[src/rtl/pll_lock_detect_if.sv]
// ============================================================================
// Module  : pll_lock_detect_if
// Brief   : Monitored-clock input and lock status outputs of pll_lock_detect.
// Revision: 1.0
// ============================================================================
`default_nettype none

interface pll_lock_detect_if;
    logic       clk_div_in;
    logic       locked;
    logic       lock_lost;
    logic [3:0] half_period;
    logic [7:0] err_cnt;
    logic [1:0] state;

    modport master (
        output clk_div_in,
        input  locked, lock_lost, half_period, err_cnt, state
    );

    modport slave (
        input  clk_div_in,
        output locked, lock_lost, half_period, err_cnt, state
    );
endinterface

`default_nettype wire

[src/rtl/pll_lock_detect.sv]
// ============================================================================
// Module  : pll_lock_detect
// Brief   : Measures half-periods of a divided PLL clock and tracks lock.
// Revision: 1.0
// ============================================================================
`default_nettype none

module pll_lock_detect #(
    parameter int HALF_PERIOD = 5,
    parameter int TOL         = 0,
    parameter int LOCK_COUNT  = 4,
    parameter int STALL_LIMIT = 15
) (
    input  wire logic        CLK,
    input  wire logic        reset,
    pll_lock_detect_if.slave bus
);
    typedef enum logic [1:0] {
        IDLE    = 2'b00,
        ACQUIRE = 2'b01,
        LOCKED  = 2'b10
    } state_t;

    localparam int          c_LO_RAW    = HALF_PERIOD - TOL;
    localparam logic [31:0] c_LO        = (c_LO_RAW < 1) ? 32'd1 : 32'(c_LO_RAW);
    localparam logic [31:0] c_HI        = 32'(HALF_PERIOD + TOL);
    localparam int          c_GW        = (LOCK_COUNT > 1) ? $clog2(LOCK_COUNT + 1) : 1;
    localparam logic [c_GW-1:0] c_LOCK_LAST = c_GW'(LOCK_COUNT - 1);
    localparam logic [3:0]  c_STALL     = 4'(STALL_LIMIT);

    logic            r_in_q;
    logic            r_in_d;
    logic [3:0]      r_run_len;
    logic            r_stall_seen;
    state_t          r_state;
    state_t          w_next_state;
    logic [c_GW-1:0] r_good_cnt;
    logic [c_GW-1:0] w_next_good_cnt;
    logic            r_locked;
    logic            r_lock_lost;
    logic [3:0]      r_half_period;
    logic [7:0]      r_err_cnt;
    logic            w_edge;
    logic            w_good;
    logic            w_stall;
    logic            w_err;
    logic            w_measure;
    logic [31:0]     w_meas;

    assign w_edge  = r_in_q ^ r_in_d;
    assign w_meas  = {28'd0, r_run_len};
    assign w_good  = (w_meas >= c_LO) && (w_meas <= c_HI);
    // An edge landing on the saturated count wins; the stall fires once until the next edge.
    assign w_stall = !w_edge && (r_run_len == c_STALL) && !r_stall_seen;

    always_ff @(posedge CLK) begin
        if (reset) begin
            r_in_q       <= 1'b0;
            r_in_d       <= 1'b0;
            r_run_len    <= 4'd0;
            r_stall_seen <= 1'b0;
        end else begin
            r_in_q <= bus.clk_div_in;
            r_in_d <= r_in_q;
            if (w_edge) begin
                r_run_len    <= 4'd1;
                r_stall_seen <= 1'b0;
            end else begin
                if (r_run_len < c_STALL) begin
                    r_run_len <= r_run_len + 4'd1;
                end
                if (w_stall) begin
                    r_stall_seen <= 1'b1;
                end
            end
        end
    end

    always_ff @(posedge CLK) begin
        if (reset) begin
            r_state    <= IDLE;
            r_good_cnt <= '0;
        end else begin
            r_state    <= w_next_state;
            r_good_cnt <= w_next_good_cnt;
        end
    end

    always_comb begin
        w_next_state    = r_state;
        w_next_good_cnt = r_good_cnt;
        w_err           = 1'b0;
        w_measure       = 1'b0;
        case (r_state)
            IDLE: begin
                // First edge after idle closes a partial period and is not measured.
                if (w_edge) begin
                    w_next_state    = ACQUIRE;
                    w_next_good_cnt = '0;
                end
            end
            ACQUIRE: begin
                if (w_edge) begin
                    w_measure = 1'b1;
                    if (w_good) begin
                        w_next_good_cnt = r_good_cnt + c_GW'(1);
                        if (r_good_cnt == c_LOCK_LAST) begin
                            w_next_state = LOCKED;
                        end
                    end else begin
                        w_next_good_cnt = '0;
                        w_err           = 1'b1;
                    end
                end else if (w_stall) begin
                    w_next_state    = IDLE;
                    w_next_good_cnt = '0;
                    w_err           = 1'b1;
                end
            end
            LOCKED: begin
                if (w_edge) begin
                    w_measure = 1'b1;
                    if (!w_good) begin
                        w_next_state    = ACQUIRE;
                        w_next_good_cnt = '0;
                        w_err           = 1'b1;
                    end
                end else if (w_stall) begin
                    w_next_state    = IDLE;
                    w_next_good_cnt = '0;
                    w_err           = 1'b1;
                end
            end
            default: begin
                w_next_state    = IDLE;
                w_next_good_cnt = '0;
            end
        endcase
    end

    always_ff @(posedge CLK) begin
        if (reset) begin
            r_locked      <= 1'b0;
            r_lock_lost   <= 1'b0;
            r_half_period <= 4'd0;
            r_err_cnt     <= 8'd0;
        end else begin
            r_locked    <= (w_next_state == LOCKED);
            r_lock_lost <= (r_state == LOCKED) && (w_next_state != LOCKED);
            if (w_measure) begin
                r_half_period <= r_run_len;
            end
            if (w_err && (r_err_cnt != 8'hFF)) begin
                r_err_cnt <= r_err_cnt + 8'd1;
            end
        end
    end

    assign bus.locked      = r_locked;
    assign bus.lock_lost   = r_lock_lost;
    assign bus.half_period = r_half_period;
    assign bus.err_cnt     = r_err_cnt;
    assign bus.state       = r_state;

endmodule

`default_nettype wire

[src/flat_wrapper.sv]
// flat-port wrapper written by rule: the top's interface ports become plain ports
module pll_lock_detect_flat 
#(
    parameter int HALF_PERIOD = 5,
    parameter int TOL         = 0,
    parameter int LOCK_COUNT  = 4,
    parameter int STALL_LIMIT = 15
)
  (CLK, reset, bus_clk_div_in, bus_locked, bus_lock_lost, bus_half_period, bus_err_cnt, bus_state);
  pll_lock_detect_if bus_i ();
  input  wire logic CLK;
  input  wire logic reset;
  input wire logic [$bits(bus_i.clk_div_in)-1:0] bus_clk_div_in;
  output wire logic [$bits(bus_i.locked)-1:0] bus_locked;
  output wire logic [$bits(bus_i.lock_lost)-1:0] bus_lock_lost;
  output wire logic [$bits(bus_i.half_period)-1:0] bus_half_period;
  output wire logic [$bits(bus_i.err_cnt)-1:0] bus_err_cnt;
  output wire logic [$bits(bus_i.state)-1:0] bus_state;
  assign bus_i.clk_div_in = bus_clk_div_in;
  assign bus_locked = bus_i.locked;
  assign bus_lock_lost = bus_i.lock_lost;
  assign bus_half_period = bus_i.half_period;
  assign bus_err_cnt = bus_i.err_cnt;
  assign bus_state = bus_i.state;
  pll_lock_detect #(.HALF_PERIOD(HALF_PERIOD), .TOL(TOL), .LOCK_COUNT(LOCK_COUNT), .STALL_LIMIT(STALL_LIMIT)) u_core (.CLK(CLK), .reset(reset), .bus(bus_i));
endmodule
[config.mk]
export PLATFORM = asap7
export DESIGN_NAME = pll_lock_detect_flat
export DESIGN_NICKNAME = d
export VERILOG_FILES = /design/src/rtl/pll_lock_detect_if.sv /design/src/rtl/pll_lock_detect.sv /design/src/flat_wrapper.sv
export SDC_FILE = /design/constraint.sdc
export NUM_CORES = 1
export LEC_CHECK = 0
export ABC_AREA = 1
export BUFFER_PORTS_ARGS = -buffer_cell BUFx2_ASAP7_75t_R
export CAP_MARGIN = 20
export CORE_ASPECT_RATIO = 0.8
export CORE_MARGIN = 1
export CORE_UTILIZATION = 30
export CORNER = WC
export CTS_BUF_LIST = BUFx8_ASAP7_75t_R BUFx16f_ASAP7_75t_R
export CTS_CLUSTER_DIAMETER = 8
export DETAILED_ROUTE_END_ITERATION = 8
export PLACE_DENSITY = 0.56
export SYNTH_ARGS = -nofsm -noshare
export SYNTH_HDL_FRONTEND = slang
export SYNTH_SLANG_ARGS = --single-unit
[constraint.sdc]
# times in ps, capacitances in fF
create_clock -name CLK -period 410 [get_ports CLK]
set_clock_uncertainty 10 [all_clocks]
set_input_delay 0 -clock CLK [delete_from_list [all_inputs] [get_ports CLK]]
set_output_delay 0 -clock CLK [all_outputs]
set_load 0.5 [all_outputs]
==> results of run 1 <==
## cell usage after synthesis
library cell | n | area [um^2]
NOR2x1 | 17 | 1.487
INVx4 | 1 | 0.08748
XOR2x2 | 8 | 1.283
NOR3x1 | 3 | 0.4811
OR3x1 | 1 | 0.08748
OA21x2 | 6 | 0.6124
AOI21x1 | 11 | 1.283
INVx1 | 26 | 1.137
DFFHQNx1 | 25 | 7.290
AND3x1 | 3 | 0.2624
INVx2 | 2 | 0.1166
NAND3x1 | 5 | 0.8019
XNOR2x2 | 1 | 0.1604
OA211x2 | 6 | 0.6998
NAND2x1 | 23 | 2.012
BUFx2 | 9 | 0.6561
NOR2x2 | 3 | 0.4374
AO21x1 | 5 | 0.4374
OAI21x1 | 7 | 0.8165
AND2x2 | 3 | 0.2624
## registers in the layout, indices dropped and copies added, names as in the netlist
| register | count |
|---|---|
| u_core.bus.locked | 1 |
| u_core.bus.lock_lost | 1 |
| u_core.bus.state | 1 |
| u_core.r_run_len | 4 |
| u_core.r_good_cnt | 3 |
| u_core.bus.half_period | 4 |
| u_core.r_in_q | 1 |
| u_core.r_stall_seen | 1 |
| u_core.bus.err_cnt | 8 |
| u_core.r_in_d | 1 |
## through the flow
stage / setup slack [ps] / cells / hold WS [ps]
5_1_grt: 0.4364 / 246 / 4.461
3_3_place_gp: 13.57 / 237 / 27.13
3_5_place_dp: 13.66 / 237 / 27.07
4_1_cts: 14.35 / 246 / 3.394
6_report: 16.52 / 246 / 4.601
2_1_floorplan: 24.78 / 165 / 0.9847
## report_power, final
part	internal, mW	total, mW	switching (mW)	leakage (nW)
Clock	0.0324	0.0521	0.0197	17.0
Combinational	0.00688	0.0160	0.00888	227
Sequential	0.0590	0.0604	0.00142	64.6
Total	0.0983	0.129	0.0300	309
## path summary, 6_finish.rpt
kind                                               to  cells after the start
worst min-delay path                    u_core.r_in_q                      4
worst max-delay path            u_core.bus.err_cnt[0]                      7
worst max register to register  u_core.bus.err_cnt[0]                      7
worst min register to register          u_core.r_in_d                      1
## per-layer routing
layer	global-route usage [%]	wire length [um]	vias up
M2	10.51	151	690
M5	1.687	13	0
M3	7.145	146	54
M6	0	0	0
M4	1.130	21	20
M1	-	-	563
M7	0	0	-
## critical path: stages, from the launching register on
cell and delay (ps):
DFFHQNx1 90, XOR2x2 82, INVx4 24, NOR2x2 26, OAI21x1 23, AOI21x1 62
OAI21x1 36, NOR2x2 19
## cell type report
| cell class | count | area share [%] |
|---|---|---|
| Timing Repair Buffer | 32 | 9.572 |
| Inverter | 29 | 5.470 |
| Clock buffer | 4 | 3.448 |
| Tap cell | 54 | 6.421 |
| Multi-Input combinational cell | 102 | 45.36 |
| Sequential cell | 25 | 29.73 |
## cell families after synthesis
family | after synthesis | share of synthesized area, %
AO/OA/AOI/OAI | 35 | 18.86
XOR/XNOR | 9 | 7.071
buffers and inverters | 38 | 9.786
flip-flops | 25 | 35.71
AND/OR/NAND/NOR | 58 | 28.57
==> results.py, run 1 <==
metrics = {
    "worst_setup_path": {
        "crit_required_ps": 446,
        "crit_path_end_kind": "register",
        "reg2reg_slack_ps": 17,
        "crit_type": "reg -> reg",
        "cp-startpoint": "u_core.r_in_q",
        "worstPathArrival_ps": 430,
        "crit_path_start_kind": "register",
        "cp_max_fo": 7,
        "rr_startpoint": "u_core.r_in_q",
    },
    "cells_and_area": {
        "finalInstanceArea_um2": 24.52,
        "multi_input_area_um2": 11.12,
        "fin_nets": 196,
        "final-seq-area_um2": 7.290,
        "insertedDiodeCount": 0,
        "drive_above_1_share_pct": 34.38,
        "areaGrowthSynthToFinish_pct": 20.14,
        "final_cell_mix": "BUFx2 (31), INVx1 (26), DFFHQNx1 (25)",
        "layout_commonest_cell": "BUFx2",
        "post-route-util_pct": 36.64,
        "fillCellCount": 331,
    },
    "die": {
        "die_x_um": 11.22,
        "row_count": 27,
        "core_um2": 66.92,
        "fp.dieArea_um2": 105.2,
        "die_h_um": 9.378,
        "start_util_pct": 30.50,
        "boundaryPins": 19,
    },
    "route": {
        "drc_errors": 0,
        "vias": 1327,
        "wire_per_inst_um": 1.350,
        "drt_iter0_drc": 4,
        "ant_nets": 0,
        "drt_wl_total_um": 332,
        "vias_per_cell": 5.394,
        "drtPass1Iterations": 2,
    },
    "clock_tree": {
        "postCtsHoldBufs": 5,
        "clkLatencyLatePin_ps": 67,
        "cts_root_buffer": "BUFx8",
        "htreeDepth": 1,
        "cts.repair.resized": 0,
        "path_clk_slew_ps": 29,
        "cts_setup_buffers": 0,
        "cts_tree": "done",
        "cts_made_buffers": 3,
        "cts_max_path_buffers": 2,
        "cts_sinks": 25,
    },
    "min_path": {
        "worstHoldStart": "bus_clk_div_in",
        "hold_path.class": "in -> reg",
    },
    "synth": {
        "netlist_area_um2": 20.41,
        "ys.warnings.count": 1,
        "synth_seq_cells": 25,
        "avgSynthCellArea_um2": 0.1237,
        "yosys.cell_types.count": 20,
        "seq_area_frac_synth_pct": 35.71,
        "netlist_instances": 165,
        "synth_nets": 168,
    },
    "power_and_ir_drop": {
        "finalPower_mw": 0.1286,
        "p_leak_nw": 308.8,
        "power_density_nw_per_um2": 5243,
        "peakVddDrop_uv": 1507,
    },
    "place": {
        "gp_congestion": 0.4893,
        "post-dp-hpwl_um": 253.9,
        "dpl_cell_area_um2": 23.31,
        "portBuffers": 18,
    },
    "global_routing": {
        "overflow": 0,
        "grt_max_degree": 16,
        "grt_pass1_vias": 1243,
        "grt.total_usage_pct": 4.176,
        "grt_first_pass_wirelength_um": 561,
    },
    "timing": {
        "hold_viol": 0,
        "fin_crit_ps": 393.5,
        "slew_headroom_pct": 48.13,
        "period_share_pct": 95.97,
        "finalSetupViolCount": 0,
        "fmax_mhz": 2541,
        "slew_violations": 0,
        "rsz0062_at_grt": "no",
        "worst_pin_slew_ps": 166.0,
        "setup_tns_ps": 0,
    },
    "run": {
        "max_cap_viol_count": 0,
    },
    "status": {
        "status": "finished clean",
    },
}
(Power assumes the default switching activity.)
==> inputs of run 2 (changes only) <==
- CAP_MARGIN: 20 -> default
- clock period: 410 -> 508 ps (I/O delays scaled with it)
==> results.py, run 2 (synthesis gave the netlist of run 1 again) <==
metrics = {
    "status": {
        "status": "finished clean",
    },
    "route": {
        "vias_per_cell": 5.295,
        "drt_wl_total_um": 321,
        "drtPass1Iterations": 3,
        "ant_nets": 0,
        "wire_per_inst_um": 1.354,
        "top_layer": "M5",
        "wl_m4_um": 18,
        "wl_m2_um": 151,
        "drc_errors": 0,
        "dr_wl_m3_um": 139,
        "drt_iter0_drc": 16,
        "vias": 1255,
    },
    "worst_setup_path": {
        "crit_path_end_kind": "register",
        "crit_path_start_kind": "register",
        "max_stage_delay_ps": 107,
        "reg2reg_slack_ps": 93,
        "cp_max_fo": 6,
        "worstPathArrival_ps": 452,
        "cp_cell_sequence": "XNOR2x2 -> INVx1 -> OAI21x1 -> AOI21x1 -> OAI21x1 -> NOR2x2",
        "crit_required_ps": 545,
        "crit_type": "reg -> reg",
        "crit_family": "compound AO/OA/AOI/OAI gates",
        "cp_common_cell": "OAI21x1",
        "crit_buf_inv": 1,
        "worst_path_max_delay_cell": "DFFHQNx1",
    },
    "timing": {
        "finalSetupViolCount": 0,
        "period_share_pct": 81.64,
        "fin_hold_ws_ps": 4.386,
        "setup_tns_ps": 0,
        "rsz0062_at_grt": "no",
        "fmax_mhz": 2411,
        "worst_pin_slew_ps": 165.5,
        "slew_violations": 0,
        "hold_viol": 0,
        "slew_headroom_pct": 48.29,
        "fin_crit_ps": 414.8,
    },
    "clock_tree": {
        "cts.repair.resized": 0,
        "path_clk_slew_ps": 29,
        "clkLatencyLatePin_ps": 67,
        "cts_made_buffers": 3,
        "cts_sinks": 25,
        "cts_tree": "done",
        "htreeDepth": 1,
        "cts_root_buffer": "BUFx8",
        "cts_max_path_buffers": 2,
    },
    "die": {
        "boundaryPins": 19,
        "row_count": 27,
        "core_um2": 66.92,
        "die_x_um": 11.22,
        "start_util_pct": 30.50,
        "fp.dieArea_um2": 105.2,
        "die_h_um": 9.378,
    },
    "global_routing": {
        "grt_first_pass_wirelength_um": 549,
        "grt_pass1_vias": 1222,
        "grt.total_usage_pct": 4.080,
        "overflow": 0,
        "grt_max_degree": 17,
    },
    "power_and_ir_drop": {
        "finalPower_mw": 0.09420,
        "p_leak_nw": 288.6,
        "power_density_nw_per_um2": 3983,
        "peakVddDrop_uv": 1976,
    },
    "cells_and_area": {
        "fillCellCount": 335,
        "layout_commonest_cell": "INVx1",
        "finalInstanceArea_um2": 23.65,
        "fin_nets": 187,
        "areaGrowthSynthToFinish_pct": 15.86,
        "instances_no_fill": 237,
        "insertedDiodeCount": 0,
        "drive_above_1_share_pct": 31.15,
        "final_cell_mix": "INVx1 (26), DFFHQNx1 (25), NAND2x1 (23), BUFx2 (23), NOR2x1 (17)",
        "largest_reg_flops": 8,
    },
    "run": {
        "max_cap_viol_count": 0,
    },
    "place": {
        "dpl_cell_area_um2": 22.64,
        "portBuffers": 18,
        "dp.cells": 228,
        "post-dp-hpwl_um": 240.4,
        "gp_congestion": 0.4922,
    },
    "min_path": {
        "hold_path.class": "in -> reg",
    },
}
-- run 2: final timing paths --
path / cells after the start / endpoint / start
hold reg to reg: 1 / u_core.r_in_d / u_core.r_in_q
setup / recovery: 6 / u_core.bus.err_cnt[1] / u_core.bus.locked
hold / removal: 4 / u_core.r_in_q / bus_clk_div_in
setup reg to reg: 6 / u_core.bus.err_cnt[1] / u_core.bus.locked
-- run 2: through the flow --
stage                     utilization (%)  setup WS, ps
after detailed placement            33.83         90.63
after global placement              33.83         88.64
final                               35.34         93.25
after floorplan                         -         122.8
after global routing                35.34         76.98
after CTS                           35.34         89.37
-- run 2: power by group --
part | internal, mW | switching (mW)
combinational | 0.00510 | 0.00694
clock | 0.0170 | 0.0160
sequential | 0.0476 | 0.00129
-- run 2: worst min-delay path: cells and delay by family --
kind / cells / cell delay [ps]
buffers and inverters: 3 / 75
and+or+nand+nor: 1 / 28
-- run 2: layer usage --
layer | GRT usage (%) | up-vias
M3 | 7.264 | 40
M4 | 1.597 | 15
M6 | 0 | 0
M1 | - | 545
M5 | 1.366 | 0
M2 | 9.727 | 655
M7 | 0 | -
-- run 2: layout make-up --
cell class / count / area (um^2) / share of cell area (%)
timing repair buffer: 23 / 1.677 / 7.090
clock buffer: 3 / 0.5249 / 2.219
multi-input combinational: 102 / 11.12 / 47.04
inverter: 29 / 1.341 / 5.672
tap: 54 / 1.575 / 6.658
clock inverter: 1 / 0.1166 / 0.4932
sequential: 25 / 7.290 / 30.83
-- run 2: what timing repair did --
item	in CTS	in global routing
setup buffers	0	0
endpoints found under the hold margin	9	0
setup endpoints to repair	0	0
hold buffers	5	0
==> inputs of run 3 (changes only) <==
- ABC_AREA: 1 -> 0
- PLACE_DENSITY: 0.56 -> 0.57
- clock period: 508 -> 350 ps (I/O delays scaled with it)
==> results.py, run 3 <==
metrics = {
    "worst_setup_path": {
        "crit_path_end_kind": "register",
        "crit_path_start_kind": "register",
        "crit_required_ps": 390,
        "cp_max_fo": 5,
        "worstPathArrival_ps": 418,
        "crit_type": "reg -> reg",
    },
    "global_routing": {
        "grt_use_m4_pct": 2.068,
        "overflow": 0,
        "use_m2_pct": 11.72,
        "top_usage_layer": "M2",
        "grt_pass1_vias": 1315,
        "grt_first_pass_wirelength_um": 608,
        "grt.total_usage_pct": 4.618,
        "grt_max_degree": 16,
        "grt_use_m3_pct": 7.974,
    },
    "route": {
        "wl_m4_um": 24,
        "drc_errors": 0,
        "vias_per_cell": 5.637,
        "dr_wl_m3_um": 159,
        "drtPass1Iterations": 2,
        "vias": 1415,
        "wire_per_inst_um": 1.458,
        "drt_wl_total_um": 366,
        "drt_iter0_drc": 18,
        "ant_nets": 0,
        "wl_m2_um": 175,
    },
    "cells_and_area": {
        "insertedDiodeCount": 0,
        "final_cell_mix": "BUFx2 (54), INVx1 (26), DFFHQNx1 (25)",
        "finalInstanceArea_um2": 25.02,
        "largest_reg_flops": 8,
        "areaGrowthSynthToFinish_pct": 30.49,
        "post-route-util_pct": 40.00,
        "layout_commonest_cell": "BUFx2",
        "fin_nets": 203,
        "drive_above_1_share_pct": 48.24,
    },
    "die": {
        "row_count": 26,
        "fp.dieArea_um2": 100.1,
        "start_util_pct": 30.65,
        "core_um2": 62.55,
        "die_h_um": 9.150,
        "boundaryPins": 19,
        "die_x_um": 10.94,
    },
    "timing": {
        "slew_headroom_pct": 71.81,
        "fmax_mhz": 2651,
        "fin_crit_ps": 377.2,
        "period_share_pct": 107.8,
        "worst_slack_ps": -27.24,
        "fin_hold_ws_ps": 4.781,
        "finalSetupViolCount": 14,
        "hold_viol": 0,
        "setup_tns_ps": -286.3,
        "worst_pin_slew_ps": 90.20,
        "rsz0062_at_grt": "yes",
        "slew_violations": 0,
    },
    "clock_tree": {
        "cts_sinks": 25,
        "clkLatencyLatePin_ps": 66,
        "htreeDepth": 1,
        "cts_max_path_buffers": 2,
        "cts_tree": "done",
        "path_clk_slew_ps": 28,
        "cts_made_buffers": 3,
        "cts_root_buffer": "BUFx8",
    },
    "synth": {
        "yosys-top-cells-area": "DFFHQNx1 (38%), INVx1 (5.9%), OAI21x1 (5.5%)",
        "async_flop_share_pct": 0,
        "synth_area_leader_cell": "DFFHQNx1",
        "synth_commonest_cells": "INVx1 (26), DFFHQNx1 (25), OAI21x1 (9), OR3x1 (9)",
        "synth_seq_cells": 25,
        "synthFlopType": "DFFHQNx1",
        "yosysTopAreaCellShare_pct": 38.02,
        "synth_nets": 151,
        "ys.warnings.count": 1,
        "yosysMostFrequentCell": "INVx1",
        "netlist_area_um2": 19.17,
        "yosys.cell_types.count": 31,
        "avgSynthCellArea_um2": 0.1295,
        "seq_area_frac_synth_pct": 38.02,
        "netlist_instances": 148,
    },
    "status": {
        "status": "finished, violations left",
        "violations": "setup timing",
    },
    "place": {
        "post-dp-hpwl_um": 254.4,
        "place_ws_ps": -57.12,
        "portBuffers": 18,
        "dpl_cell_area_um2": 22.53,
        "gp_congestion": 0.5408,
    },
    "min_path": {
        "hold_path.class": "in -> reg",
    },
    "run": {
        "max_cap_viol_count": 0,
    },
    "power_and_ir_drop": {
        "power_density_nw_per_um2": 6101,
        "p_leak_nw": 335.1,
        "peakVddDrop_uv": 2389,
    },
}
-- run 3: cell families after synthesis --
| logic type | synth area share [%] |
|---|---|
| compound gates | 21.37 |
| xor+xnor | 5.019 |
| buf+inv | 13.84 |
| flops | 38.02 |
| simple gates | 21.75 |
-- run 3: critical path, cell delays in order, from the launching register on --
cell	delay, ps
DFFHQNx1	89
OR4x1	62
OA21x2	49
OR4x2	85
OAI21x1	24
AND3x2	43
-- run 3: area by class of cell --
class	count	area (um^2)
Fill cell	298	37.53
Inverter	26	1.137
Sequential cell	25	7.290
Multi-Input combinational cell	84	9.594
Timing Repair Buffer	60	4.636
Clock buffer	4	0.8456
Tap cell	52	1.516
-- run 3: final timing paths --
path / from / endpoint / slack, ps / cells after the start
setup / recovery: u_core.r_run_len[0] / u_core.bus.err_cnt[4] / -27 / 5
hold / removal: bus_clk_div_in / u_core.r_in_q / 5 / 4
setup reg to reg: u_core.r_run_len[0] / u_core.bus.err_cnt[4] / -27 / 5
hold reg to reg: u_core.r_stall_seen / u_core.r_stall_seen / 95 / 2
-- run 3: timing repair --
action | 4_1_cts | 5_1_grt
endpoints found under the hold margin | 9 | 0
pin swaps | 7 | 11
setup buffers | 4 | 5
resized for setup | 7 | 6
cloned | 1 | 0
hold buffers | 5 | 0
endpoints found under the setup margin | 14 | 14
-- run 3: metal layers --
metal | part of all wire [%] | up-vias
M7 | 0 | -
M6 | 0 | 0
M5 | 1.9 | 0
M4 | 6.6 | 12
M3 | 43 | 44
M2 | 48 | 758
M1 | - | 601
-- run 3: where the power goes --
| group | internal [mW] | total, mW | switching, mW |
|---|---|---|---|
| clock network | 0.0380 | 0.0604 | 0.0224 |
| registers | 0.0690 | 0.0701 | 0.000953 |
| logic | 0.0110 | 0.0222 | 0.0109 |
-- run 3: per-stage QoR --
stage / total power, mW / std cells
2_1_floorplan: 0.08789 / 148
3_3_place_gp: 0.09180 / 232
3_5_place_dp: 0.09183 / 232
4_1_cts: 0.1523 / 246
5_1_grt: 0.1567 / 251
6_report: 0.1526 / 251
